### src/rtl/debounce_fsm.sv
// Push-button debouncer: two-flop synchroniser followed by a four-state
// qualifier that only lets the output follow a level held STABLE_CYCLES samples.
module debounce_fsm #(
   parameter int unsigned STABLE_CYCLES = 500000,
   parameter int unsigned CNT_W         = 20
) (
   input  logic       clk,
   input  logic       reset,
   input  logic       INC_raw,
   output logic       INC_db_out,
   output logic       INC_busy,
   output logic [1:0] state_dbg
);

   typedef enum logic [1:0] {
      ST_LOW       = 2'd0,
      ST_WAIT_HIGH = 2'd1,
      ST_HIGH      = 2'd2,
      ST_WAIT_LOW  = 2'd3
   } state_t;

   localparam logic [CNT_W-1:0] CNT_LAST = CNT_W'(STABLE_CYCLES - 1);

   logic             sync1;
   logic             sync2;
   state_t           state;
   state_t           state_n;
   logic [CNT_W-1:0] cnt;
   logic [CNT_W-1:0] cnt_n;

   always_ff @(posedge clk or negedge reset) begin
      if (!reset) begin
         sync1 <= 1'b0;
         sync2 <= 1'b0;
      end else begin
         sync1 <= INC_raw;
         sync2 <= sync1;
      end
   end

   // A contrary sample in a WAIT state wins over completion, so the
   // stable level is never declared on the same edge a bounce arrives.
   always_comb begin
      state_n = state;
      cnt_n   = cnt;
      case (state)
         ST_LOW: begin
            if (sync2) begin
               state_n = ST_WAIT_HIGH;
               cnt_n   = '0;
            end
         end
         ST_WAIT_HIGH: begin
            if (!sync2) begin
               state_n = ST_LOW;
               cnt_n   = '0;
            end else if (cnt == CNT_LAST) begin
               state_n = ST_HIGH;
               cnt_n   = '0;
            end else begin
               cnt_n = cnt + 1'b1;
            end
         end
         ST_HIGH: begin
            if (!sync2) begin
               state_n = ST_WAIT_LOW;
               cnt_n   = '0;
            end
         end
         ST_WAIT_LOW: begin
            if (sync2) begin
               state_n = ST_HIGH;
               cnt_n   = '0;
            end else if (cnt == CNT_LAST) begin
               state_n = ST_LOW;
               cnt_n   = '0;
            end else begin
               cnt_n = cnt + 1'b1;
            end
         end
         default: begin
            state_n = ST_LOW;
            cnt_n   = '0;
         end
      endcase
   end

   // Outputs are flops loaded from the next-state decode, so they track
   // the state register exactly and cannot glitch.
   always_ff @(posedge clk or negedge reset) begin
      if (!reset) begin
         state      <= ST_LOW;
         cnt        <= '0;
         INC_db_out <= 1'b0;
         INC_busy   <= 1'b0;
      end else begin
         state      <= state_n;
         cnt        <= cnt_n;
         INC_db_out <= (state_n == ST_HIGH) || (state_n == ST_WAIT_LOW);
         INC_busy   <= (state_n == ST_WAIT_HIGH) || (state_n == ST_WAIT_LOW);
      end
   end

   assign state_dbg = state;

endmodule
### config.mk
export PLATFORM = ihp-sg13g2
export DESIGN_NAME = debounce_fsm
export DESIGN_NICKNAME = d
export VERILOG_FILES = /design/src/rtl/debounce_fsm.sv
export SDC_FILE = /design/constraint.sdc
export NUM_CORES = 1
export LEC_CHECK = 0
export CAP_MARGIN = 15
export CORE_AREA = 18 18 81 84
export CTS_BUF_LIST = sg13g2_buf_4
export DETAILED_ROUTE_END_ITERATION = 7
export DIE_AREA = 0 0 99 102
export DONT_BUFFER_PORTS = 1
export GPL_ROUTABILITY_DRIVEN = 1
export PLACE_DENSITY = 0.81
export SYNTH_ARGS = -nofsm -noshare
export SYNTH_HDL_FRONTEND = slang
export SYNTH_SLANG_ARGS = --single-unit
### constraint.sdc
create_clock -name clk -period 2.12 [get_ports clk]
set_input_delay 0.424 -clock clk [delete_from_list [all_inputs] [get_ports clk]]
set_output_delay 0.424 -clock clk [all_outputs]
set_load 0.05 [all_outputs]
# Yosys cells after proc, flatten, opt, wreduce, memory -nomap -nowiden
# Index checks and enable logic that the tools add are counted.
# W data, S select, Z words.
totals:
  register_bits: 26
  latch_bits: 0
  ram_bits: 0
  rom_bits: 0
  input_bits: 3
  out_inout_bits: 4
  elab_cells: 33
  memories: 0
op_classes:
  add_sub_neg: 1
  mul: 0
  n_div: 0
  n_lt_le_gt_ge: 0
  n_eq_ne: 9
  n_shift: 0
  n_mux: 13
  bitwise_logic: 0
  n_reduce_logical: 4
ops:
  columns: ["op", "count"]
  rows:
  - ["$mux W20", 5]
  - ["$pmux W20 S4", 1]
  - ["$add A20 B1 Y20 const B", 1]
  - ["$eq A20 B19 Y1 const B", 1]
  - ["$mux W2", 6]
  - ["$eq A2 B2 Y1 const B", 4]
  - ["$pmux W2 S4", 1]
  - ["$eq A2 B1 Y1 const B", 2]
  - ["$ne A2 B2 Y1 const B", 2]
  - ["$logic_not A2 Y1", 1]
  - ["$logic_or A1 B1 Y1", 2]
  - ["$reduce_and A2 Y1", 1]

# Logic depth before layout (Yosys ltp)
# Gate-level depths: netlist (run 1).
depth:
  ltp_word: 6
  mapped_depth: 7
  ltp_nobuf: 5

# Worst setup path before layout (run 1)
# OpenSTA, ideal clock, no wires.
synth_path:
  kind: "reg2reg"
  start: "register cnt[0]"
  end: "register cnt[19]"
  setup_ns: 0.128
  arrival_ns: 1.113
  required_time_ns: 1.992
  path_slack_ns: 0.879
  stages_incl_launch_ff: 7
  path_buffers: 1
  period_less_slack_ns: 1.241
  cell_sequence: "dfrbpq_1 > nand4_1 > buf_1 > nor4_2 > nand4_1 > xor2_1 > o21ai_1"
synth_via:
  elab_chain_len: 4
  word_cells_on_any_way: 6
  classes_between: "add/sub (1); eq/ne (1); mux (4)"
synth_rtl:
  columns: ["item", "line", "source"]
  rows:
  - ["from (decl)", "28", "logic [CNT_W-1:0] cnt;"]
  - ["from (signal assigned)", "98", "cnt <= cnt_n;"]
  - ["$add A20 B1 Y20 or $eq A20 B19 Y1 (tied branches)", null, null]
  - ["$mux W20 (*)", "57, 74", null]
  - ["$mux W20, on equally long branches", "71, 54", null]
  - ["$pmux W20 S4 (*)", "46", "case (state)"]
# Mark *: on every way between the ends. The rest lies on a longest branch, timed or not.
# A chain may end at the register's enable or synchronous reset.

# Worst setup path after layout (run 1)
layout_path:
  start: "register cnt[0]"
  end: "register cnt[17]"
# Same word-level chain as after synthesis.

==> results.md, run 1 <==
- First-pass GRT wire length: 5710 µm
- Grt Metal4 use: 0%
- Final min period: 1.69 ns
- Min-Delay Path Class: reg -> reg
- DRT iter0 DRCs: 102
- Final max-slew violation count: 0
- Fin area: 0.00236 mm²
- Number of global-route vias before repair: 966
- Gate Count Post-Synth: 144
- Setup_tns: 0 ns
- Final Cycle Share: 79.7%
- Crit path DAT: 1.76 ns
- Ys Warns: 1
- Run status: completed
- Required time at the worst-slack endpoint: 2.19 ns
- Critical Path, Cell by Cell: nand4_1, nor4_1, a21oi_1, buf_1, a21oi_1, a21oi_1
- Final Power: 0.820 mW
- Placer congestion estimate: 0.464
- Initial antenna violation count: 0
- Vias: 1019
- Initial Utilization: 57.2%
- Die Y: 102 µm
- Post-DR vias/cell: 6.84
- Layout Cells excl Fill: 149
- Post-Syn Nets: 147
- Lkg Pwr: 113 nW
- GRT Total Usage: 5.12%
- Worst setup SP type: register
- Final net count: 154
- Final setup vio count: 0
- MaxCap Viol Count: 0
- # Taps: 0
- # Post-CTS Setup Buffers: 0
- Post-DP HPWL: 2440 µm
- Pwr dens: 347 mW/mm²
- Port Buffer Count: 0
- 1st-pass router iterations: 4
- Clock skew: 0.00670 ns
- Placed instance count: 144
- Most Frequent Cell on Critical Path: a21oi_1
- Worst-margin pin slew: 0.436 ns
- Sequential area share after synthesis: 51.3%
- Grt Metal3 use: 7.40%
- Cts hold-fix bufs: 0
- Antenna-violating nets left: 0
- Width of the die: 99 µm
- Post-route setup slack: 0.430 ns
- Hold Fails Final Rpt: 0
- Unrepaired setup endpoints after global routing: no
- Root buf cell: buf_4
- Hold path depth: 0
- Resized cells post-CTS: 0
- Max-fanout violation count: 0
- #FFs+latches synth: 24
- Area post-placement: 0.00229 mm²
- Max Clock Freq: 592 MHz
- Most Crowded Layer GR: Metal2
- Drt total wl: 3270 µm
- VDD IR max: 0.00310 V
- Post-synth design cell area: 0.00229 mm²
- GR Util Metal2: 13.7%
- Largest net degree at the start of global routing: 25
- Crit. End Element: register
- N_diodes: 0
- CTS tree: done
- Num CTS Buffers: 5
- Critical path class: reg -> reg
- # DRC: 0
- Remaining Overflow, GRT: 0
- Rel. slew slack: 82.6%
- Max Root-Sink Buffers: 2
- Clock transition at path regs: 0.04 ns
- Share of post-route cells with drive strength above 1: 5.37%
- Sink Count: 24
- Die ar.: 0.0101 mm²
- Wirelength per Cell: 22.0 µm
- Worst-skew pair later-pin latency: 0.19 ns
- Row Count: 17
- Core area: 0.00401 mm²
- Avg Cell Area, Syn: 15.9 µm²
- Pre-CTS WS: 0.486 ns
- Synth unique cells: 24
- Reg2Reg Depth: 6
- CTS H-tree lvls: 2
- Crit-path slowest cell: nand4_1
- Max incr delay on CP: 0.40 ns
- IO Count: 7
- Crit path max fanout: 8
- Syn-to-layout area delta: 3.09%
## power by group
part / switching (mW) / internal, mW / total (mW)
clock network: 0.0883 / 0.0868 / 0.175
registers: 0.00404 / 0.615 / 0.619
logic: 0.0176 / 0.00762 / 0.0253
## through the flow
step	hold WS [ns]	utilization (%)
2_1_floorplan	0.184	-
3_3_place_gp	0.185	57.1
3_5_place_dp	0.184	57.1
4_1_cts	0.196	59.0
5_1_grt	0.201	59.0
6_report	0.195	59.0
## routing by layer
layer / wire length, µm / up-vias
Metal5: 0 / -
Metal4: 183 / 0
Metal3: 1330 / 26
Metal2: 1750 / 449
Metal1: - / 544
## cell usage in the layout (no fill, tap or decap)
cell type / n
dfrbpq_1: 24
inv_1: 6
and3_1: 1
and4_1: 1
buf_4: 5
nor2_1: 10
nand4_1: 10
and2_1: 3
nor4_2: 1
o21ai_1: 21
mux2_1: 1
nand2_1: 10
nand2b_1: 7
or2_2: 1
nand3_1: 10
a22oi_1: 3
or4_1: 1
xor2_1: 2
nor3_2: 1
a21o_1: 5
nor4_1: 2
a21oi_1: 12
nor3_1: 3
buf_1: 9
## cell usage after synthesis
cell type   n  area, µm²
a21o_1      5       63.5
nor4_2      1       21.8
xor2_1      2       29.0
nand4_1    10        109
and2_1      3       27.2
buf_1       8       58.1
dfrbpq_1   24       1180
or4_1       1       14.5
nor3_1      3       27.2
buf_2       1       9.07
nor2_1     10       72.6
o21ai_1    21        191
nand3_1    10       90.7
nand2b_1    7       63.5
mux2_1      1       18.1
nor4_1      2       21.8
and3_1      1       12.7
a22oi_1     3       32.5
a21oi_1    12        109
or2_2       1       10.9
inv_1       6       32.7
and4_1      1       14.5
nor3_2      1       16.3
nand2_1    10       72.6
## sequential cells by signal (all words and copies together) (netlist names)
| register | count |
|---|---|
| INC_busy | 1 |
| INC_db_out | 1 |
| cnt | 20 |
| sync1 | 1 |
| sync2 | 1 |
## area by class of cell
type,count,area [µm²]
fillers,213,1650
flip-flops and latches,24,1180
multi-input cells,105,1020
clock buffers,5,72.6
repair buffers,9,65.3
inverters,6,32.7
## kinds of logic (layout without fill, tap and decap cells)
group | count (synthesis) | count (layout) | share of synthesized area [%]
simple gates | 61 | 61 | 25.1
compound gates | 41 | 41 | 17.2
flops | 24 | 24 | 51.3
buf+inv | 15 | 20 | 4.35
xor+xnor | 2 | 2 | 1.27
mux | 1 | 1 | 0.791
## critical path: cells and delay by family (launching register included)
kind / cells / cell delay (ns)
buf+inv: 1 / 0.19
flops: 1 / 0.26
simple gates: 2 / 0.69
compound gates: 3 / 0.44
## worst paths after layout
kind,startpoint,to,slack [ns]
max in group asynchronous,reset,INC_busy$_DFF_PN0_,1.76
hold reg to reg,sync1$_DFF_PN0_,sync2$_DFF_PN0_,0.20
min in group asynchronous,reset,cnt[4]$_DFFE_PN0P_,0.33
setup / recovery,cnt[0]$_DFFE_PN0P_,cnt[17]$_DFFE_PN0P_,0.43
hold / removal,sync1$_DFF_PN0_,sync2$_DFF_PN0_,0.20
setup reg to reg,cnt[0]$_DFFE_PN0P_,cnt[17]$_DFFE_PN0P_,0.43
Note: power is estimated with default switching activity, not from simulation.
==> inputs of run 2 (changes only) <==
--- a/config.mk
+++ b/config.mk
@@ -5,6 +5,7 @@
 export SDC_FILE = /design/constraint.sdc
 export NUM_CORES = 1
 export LEC_CHECK = 0
+export ABC_AREA = 1
 export CAP_MARGIN = 15
 export CORE_AREA = 18 18 81 84
 export CTS_BUF_LIST = sg13g2_buf_4
@@ -12,7 +13,7 @@
 export DIE_AREA = 0 0 99 102
 export DONT_BUFFER_PORTS = 1
 export GPL_ROUTABILITY_DRIVEN = 1
-export PLACE_DENSITY = 0.81
+export PLACE_DENSITY = 0.78
 export SYNTH_ARGS = -nofsm -noshare
 export SYNTH_HDL_FRONTEND = slang
 export SYNTH_SLANG_ARGS = --single-unit
==> constraint.sdc (replaced) <==
create_clock -name clk -period 1.7 [get_ports clk]
set_input_delay 0.34 -clock clk [delete_from_list [all_inputs] [get_ports clk]]
set_output_delay 0.34 -clock clk [all_outputs]
set_load 0.05 [all_outputs]
==> run 2 against run 1 <==
Global-route usage up 0.26 points; largest power group unchanged; sequential share of layout area up 2.2 points; critical path depth up 1; critical endpoint is now cnt[16]$_DFFE_PN0P_; maximum frequency up 15%; setup slack worse by 0.20 ns; cell count up 4.0%; routed wire length up 2.3%; first-iteration DRC count down 9.8%.
==> results.md, run 2 <==
- Run status: completed
- Most common cell after layout, fill and taps aside: inv_1
- Required time at the worst-slack endpoint: 1.77 ns (-0.42 ns)
- Sink Count: 24 (unchanged)
- Synth unique cells: 17 (-29%)
- Min-delay src: INC_raw
- Top post-synthesis cells by area: dfrbpq_1 54%, nor2_1 6.7%, inv_1 6.5%
- Seq pwr share: 75.7% (+0.2 points)
- Max Clock Freq: 679 MHz (+15%)
- #FFs+latches synth: 24 (unchanged)
- Row Count: 17 (unchanged)
- Synth area leader: dfrbpq_1
- Cts hold-fix bufs: 0 (unchanged)
- 1st-pass router iterations: 4 (unchanged)
- Post-Syn Nets: 152 (+3.4%)
- Crit path DAT: 1.55 ns (-0.21 ns)
- DRT iter0 DRCs: 92 (-9.8%)
- Width of the die: 99 µm (unchanged)
- Sequential area share after synthesis: 53.9% (+2.6 points)
- # Post-CTS Setup Buffers: 0 (unchanged)
- Lkg Pwr: 117 nW (+3.7%)
- Final core utilization: 56.4% (-2.5 points)
- Hold Fails Final Rpt: 0 (unchanged)
- Switching share of total power: 13.4% (about the same)
- Die Y: 102 µm (unchanged)
- Pwr dens: 450 mW/mm² (+30%)
- VDD IR max: 0.00381 V (+23%)
- Most common library cells after synthesis: 26 x inv_1, 24 x dfrbpq_1, 20 x nor2_1, 18 x nand2_1
- Resized cells post-CTS: 0 (unchanged)
- Port Buffer Count: 0 (unchanged)
- Int Pwr: 0.882 mW (+24%)
- Layout Cells excl Fill: 155 (+4.0%)
- Final Cycle Share: 86.7% (+6.9 points)
- Remaining Overflow, GRT: 0 (unchanged)
- Clock Power Share: 21.7% (+0.3 points)
- Share of post-route cells with drive strength above 1: 4.52% (-0.85 points)
- Setup_tns: 0 ns (unchanged)
- Post-DP HPWL: 2610 µm (+7.1%)
- Net Sw Power: 0.137 mW (+24%)
- Final max-slew violation count: 0 (unchanged)
- Wl on Metal2: 1760 µm (+0.29%)
- Worst r2r dst: cnt[16]$_DFFE_PN0P_
- Max incr delay on CP: 0.31 ns (-0.09 ns)
- Min-Delay Path Class: in -> reg
- Worst setup SP type: register
- Die ar.: 0.0101 mm² (unchanged)
- Vias: 1002 (-1.7%)
- Crit-path slowest cell: nand4_1
- Post-DR vias/cell: 6.46 (-5.5%)
- Max-fanout violation count: 0 (unchanged)
- Syn-to-layout area delta: 3.66%
- Combinational fraction of design power: 2.6% (-0.5 points)
- Crit path max fanout: 5 (-3)
- CP top delay family: simple AND/OR/NAND/NOR gates
- DR WL Metal3: 1390 µm (+4.4%)
- Most frequent cells in the layout: 26 x inv_1, 24 x dfrbpq_1, 20 x nor2_1
- Core area: 0.00401 mm² (unchanged)
- Worst-margin pin slew: 0.457 ns (+0.0210 ns)
- Largest net degree at the start of global routing: 25 (unchanged)
- Root buf cell: buf_4
- GRT Total Usage: 5.38% (+0.26 points)
- Post-route setup slack: 0.227 ns (-0.203 ns)
- Most flops, register: cnt
- CTS tree: done
- Num CTS Buffers: 5 (unchanged)
- Max reg flops: 20 (unchanged)
- Placed instance count: 150 (+4.2%)
- Placer congestion estimate: 0.440 (-5.1%)
- First-pass GRT wire length: 5770 µm (+1.1%)
- IO Count: 7 (unchanged)
- Max Root-Sink Buffers: 2 (unchanged)
- Number of global-route vias before repair: 1011 (+4.7%)
- Initial antenna violation count: 0 (unchanged)
- # Taps: 0 (unchanged)
- Synth Flop Type: dfrbpq_1
- Clock transition at path regs: 0.04 ns (about the same)
- Buffers and inverters on the worst path: 0 (-1)
- R2R setup slack: 0.23 ns (-0.20 ns)
- Crit. End Element: register
- Critical path class: reg -> reg
- Final setup vio count: 0 (unchanged)
- Post-synth top area share: 53.9% (+2.6 points)
- Most common cell in the netlist: inv_1
- N_diodes: 0 (unchanged)
- CTS H-tree lvls: 2 (unchanged)
- Worst-skew pair later-pin latency: 0.20 ns (about the same)
- RR Startpoint: cnt[0]$_DFFE_PN0P_
- Antenna-violating nets left: 0 (unchanged)
- Unrepaired setup endpoints after global routing: no
- Gate Count Post-Synth: 149 (+3.5%)
- Ys Warns: 1 (unchanged)
- Drt total wl: 3350 µm (+2.3%)
- Rel. slew slack: 81.8% (-0.84 points)
- Pre-CTS WS: 0.275 ns (-0.210 ns)
- # DRC: 0 (unchanged)
- Reg2Reg Depth: 7 (+1)
- MaxCap Viol Count: 0 (unchanged)
- Metal4 Wirelength: 180 µm (-1.6%)
- Critical Path, Cell by Cell: nand3_1, nor3_2, nand4_1, nor3_1, nor2b_1, nor2_1, o21ai_1
- Endpoint of the worst hold path: sync1$_DFF_PN0_
- Clock skew: 0.00680 ns (+0.0000953 ns)
- Final net count: 160 (+3.9%)
- Initial Utilization: 54.4% (-2.8 points)
- Avg Cell Area, Syn: 14.6 µm² (-8.0%)
- Hold path depth: 0 (unchanged)
- Final Power: 1.02 mW (+24%)
- Final min period: 1.47 ns (-0.217 ns)
- Post-synth design cell area: 0.00218 mm² (-4.8%)
- Wirelength per Cell: 21.6 µm (-1.6%)
-- run 2: changes by cell type in the layout (fill, tap and decap cells not counted), sizes merged, moves of 3 or more --
cell    before  now
nor2        10   20
buf         14    8
nor4         3    0
nor2b        0    3
nor3         4   14
nand2b       7    4
nand2       10   18
nand4       10    4
a21oi       12    6
o21ai       21   11
inv          6   26
a21o         5    0
-- run 2: metrics by stage --
| step | hold slack [ns] | cell area, µm² |
|---|---|---|
| after floorplan | 0.184 | 2180 |
| after global placement | 0.184 | 2190 |
| after detailed placement | 0.186 | 2190 |
| after CTS | 0.171 | 2260 |
| after global routing | 0.155 | 2260 |
| final | 0.175 | 2260 |
-- run 2: power by group through the flow --
stage / registers, mW / clock network [mW] / logic, mW
after detailed placement: 0.780 / 0 / 0.0263
after CTS: 0.771 / 0.227 / 0.0262
after floorplan: 0.782 / 0 / 0.0181
after global placement: 0.780 / 0 / 0.0247
after global routing: 0.770 / 0.253 / 0.0291
final: 0.771 / 0.221 / 0.0263
-- run 2: cells by family after synthesis --
kind of cell	synth area share, %
mux	0.831
flops	53.9
compound gates	8.06
buf+inv	7.15
simple gates	29.4
xor+xnor	0.665
-- run 2: final cells by class --
class | count | area [µm²]
inverters | 26 | 142
clock buffers | 5 | 72.6
multi-input cells | 97 | 851
fillers | 219 | 1750
repair buffers | 3 | 21.8
flip-flops and latches | 24 | 1180
-- run 2: metal layers --
metal | vias to the layer above | GRT usage [%] | part of all wire (%)
Metal3 | 38 | 8.03 | 42
Metal5 | - | 0 | 0.45
Metal4 | 2 | 0.423 | 5.4
Metal1 | 515 | - | -
Metal2 | 447 | 13.7 | 53
-- run 2: worst max path at each step --
stage	cells after the start	slack, ns	from	end
after global routing	7	0.09	cnt[0]$_DFFE_PN0P_	cnt[16]$_DFFE_PN0P_
after detailed placement	7	0.28	cnt[0]$_DFFE_PN0P_	cnt[16]$_DFFE_PN0P_
after global placement	7	0.31	cnt[0]$_DFFE_PN0P_	cnt[15]$_DFFE_PN0P_
after floorplan	6	0.39	INC_db_out$_DFF_PN0_	cnt[16]$_DFFE_PN0P_
after CTS	7	0.26	cnt[0]$_DFFE_PN0P_	cnt[16]$_DFFE_PN0P_
final	7	0.23	cnt[0]$_DFFE_PN0P_	cnt[16]$_DFFE_PN0P_
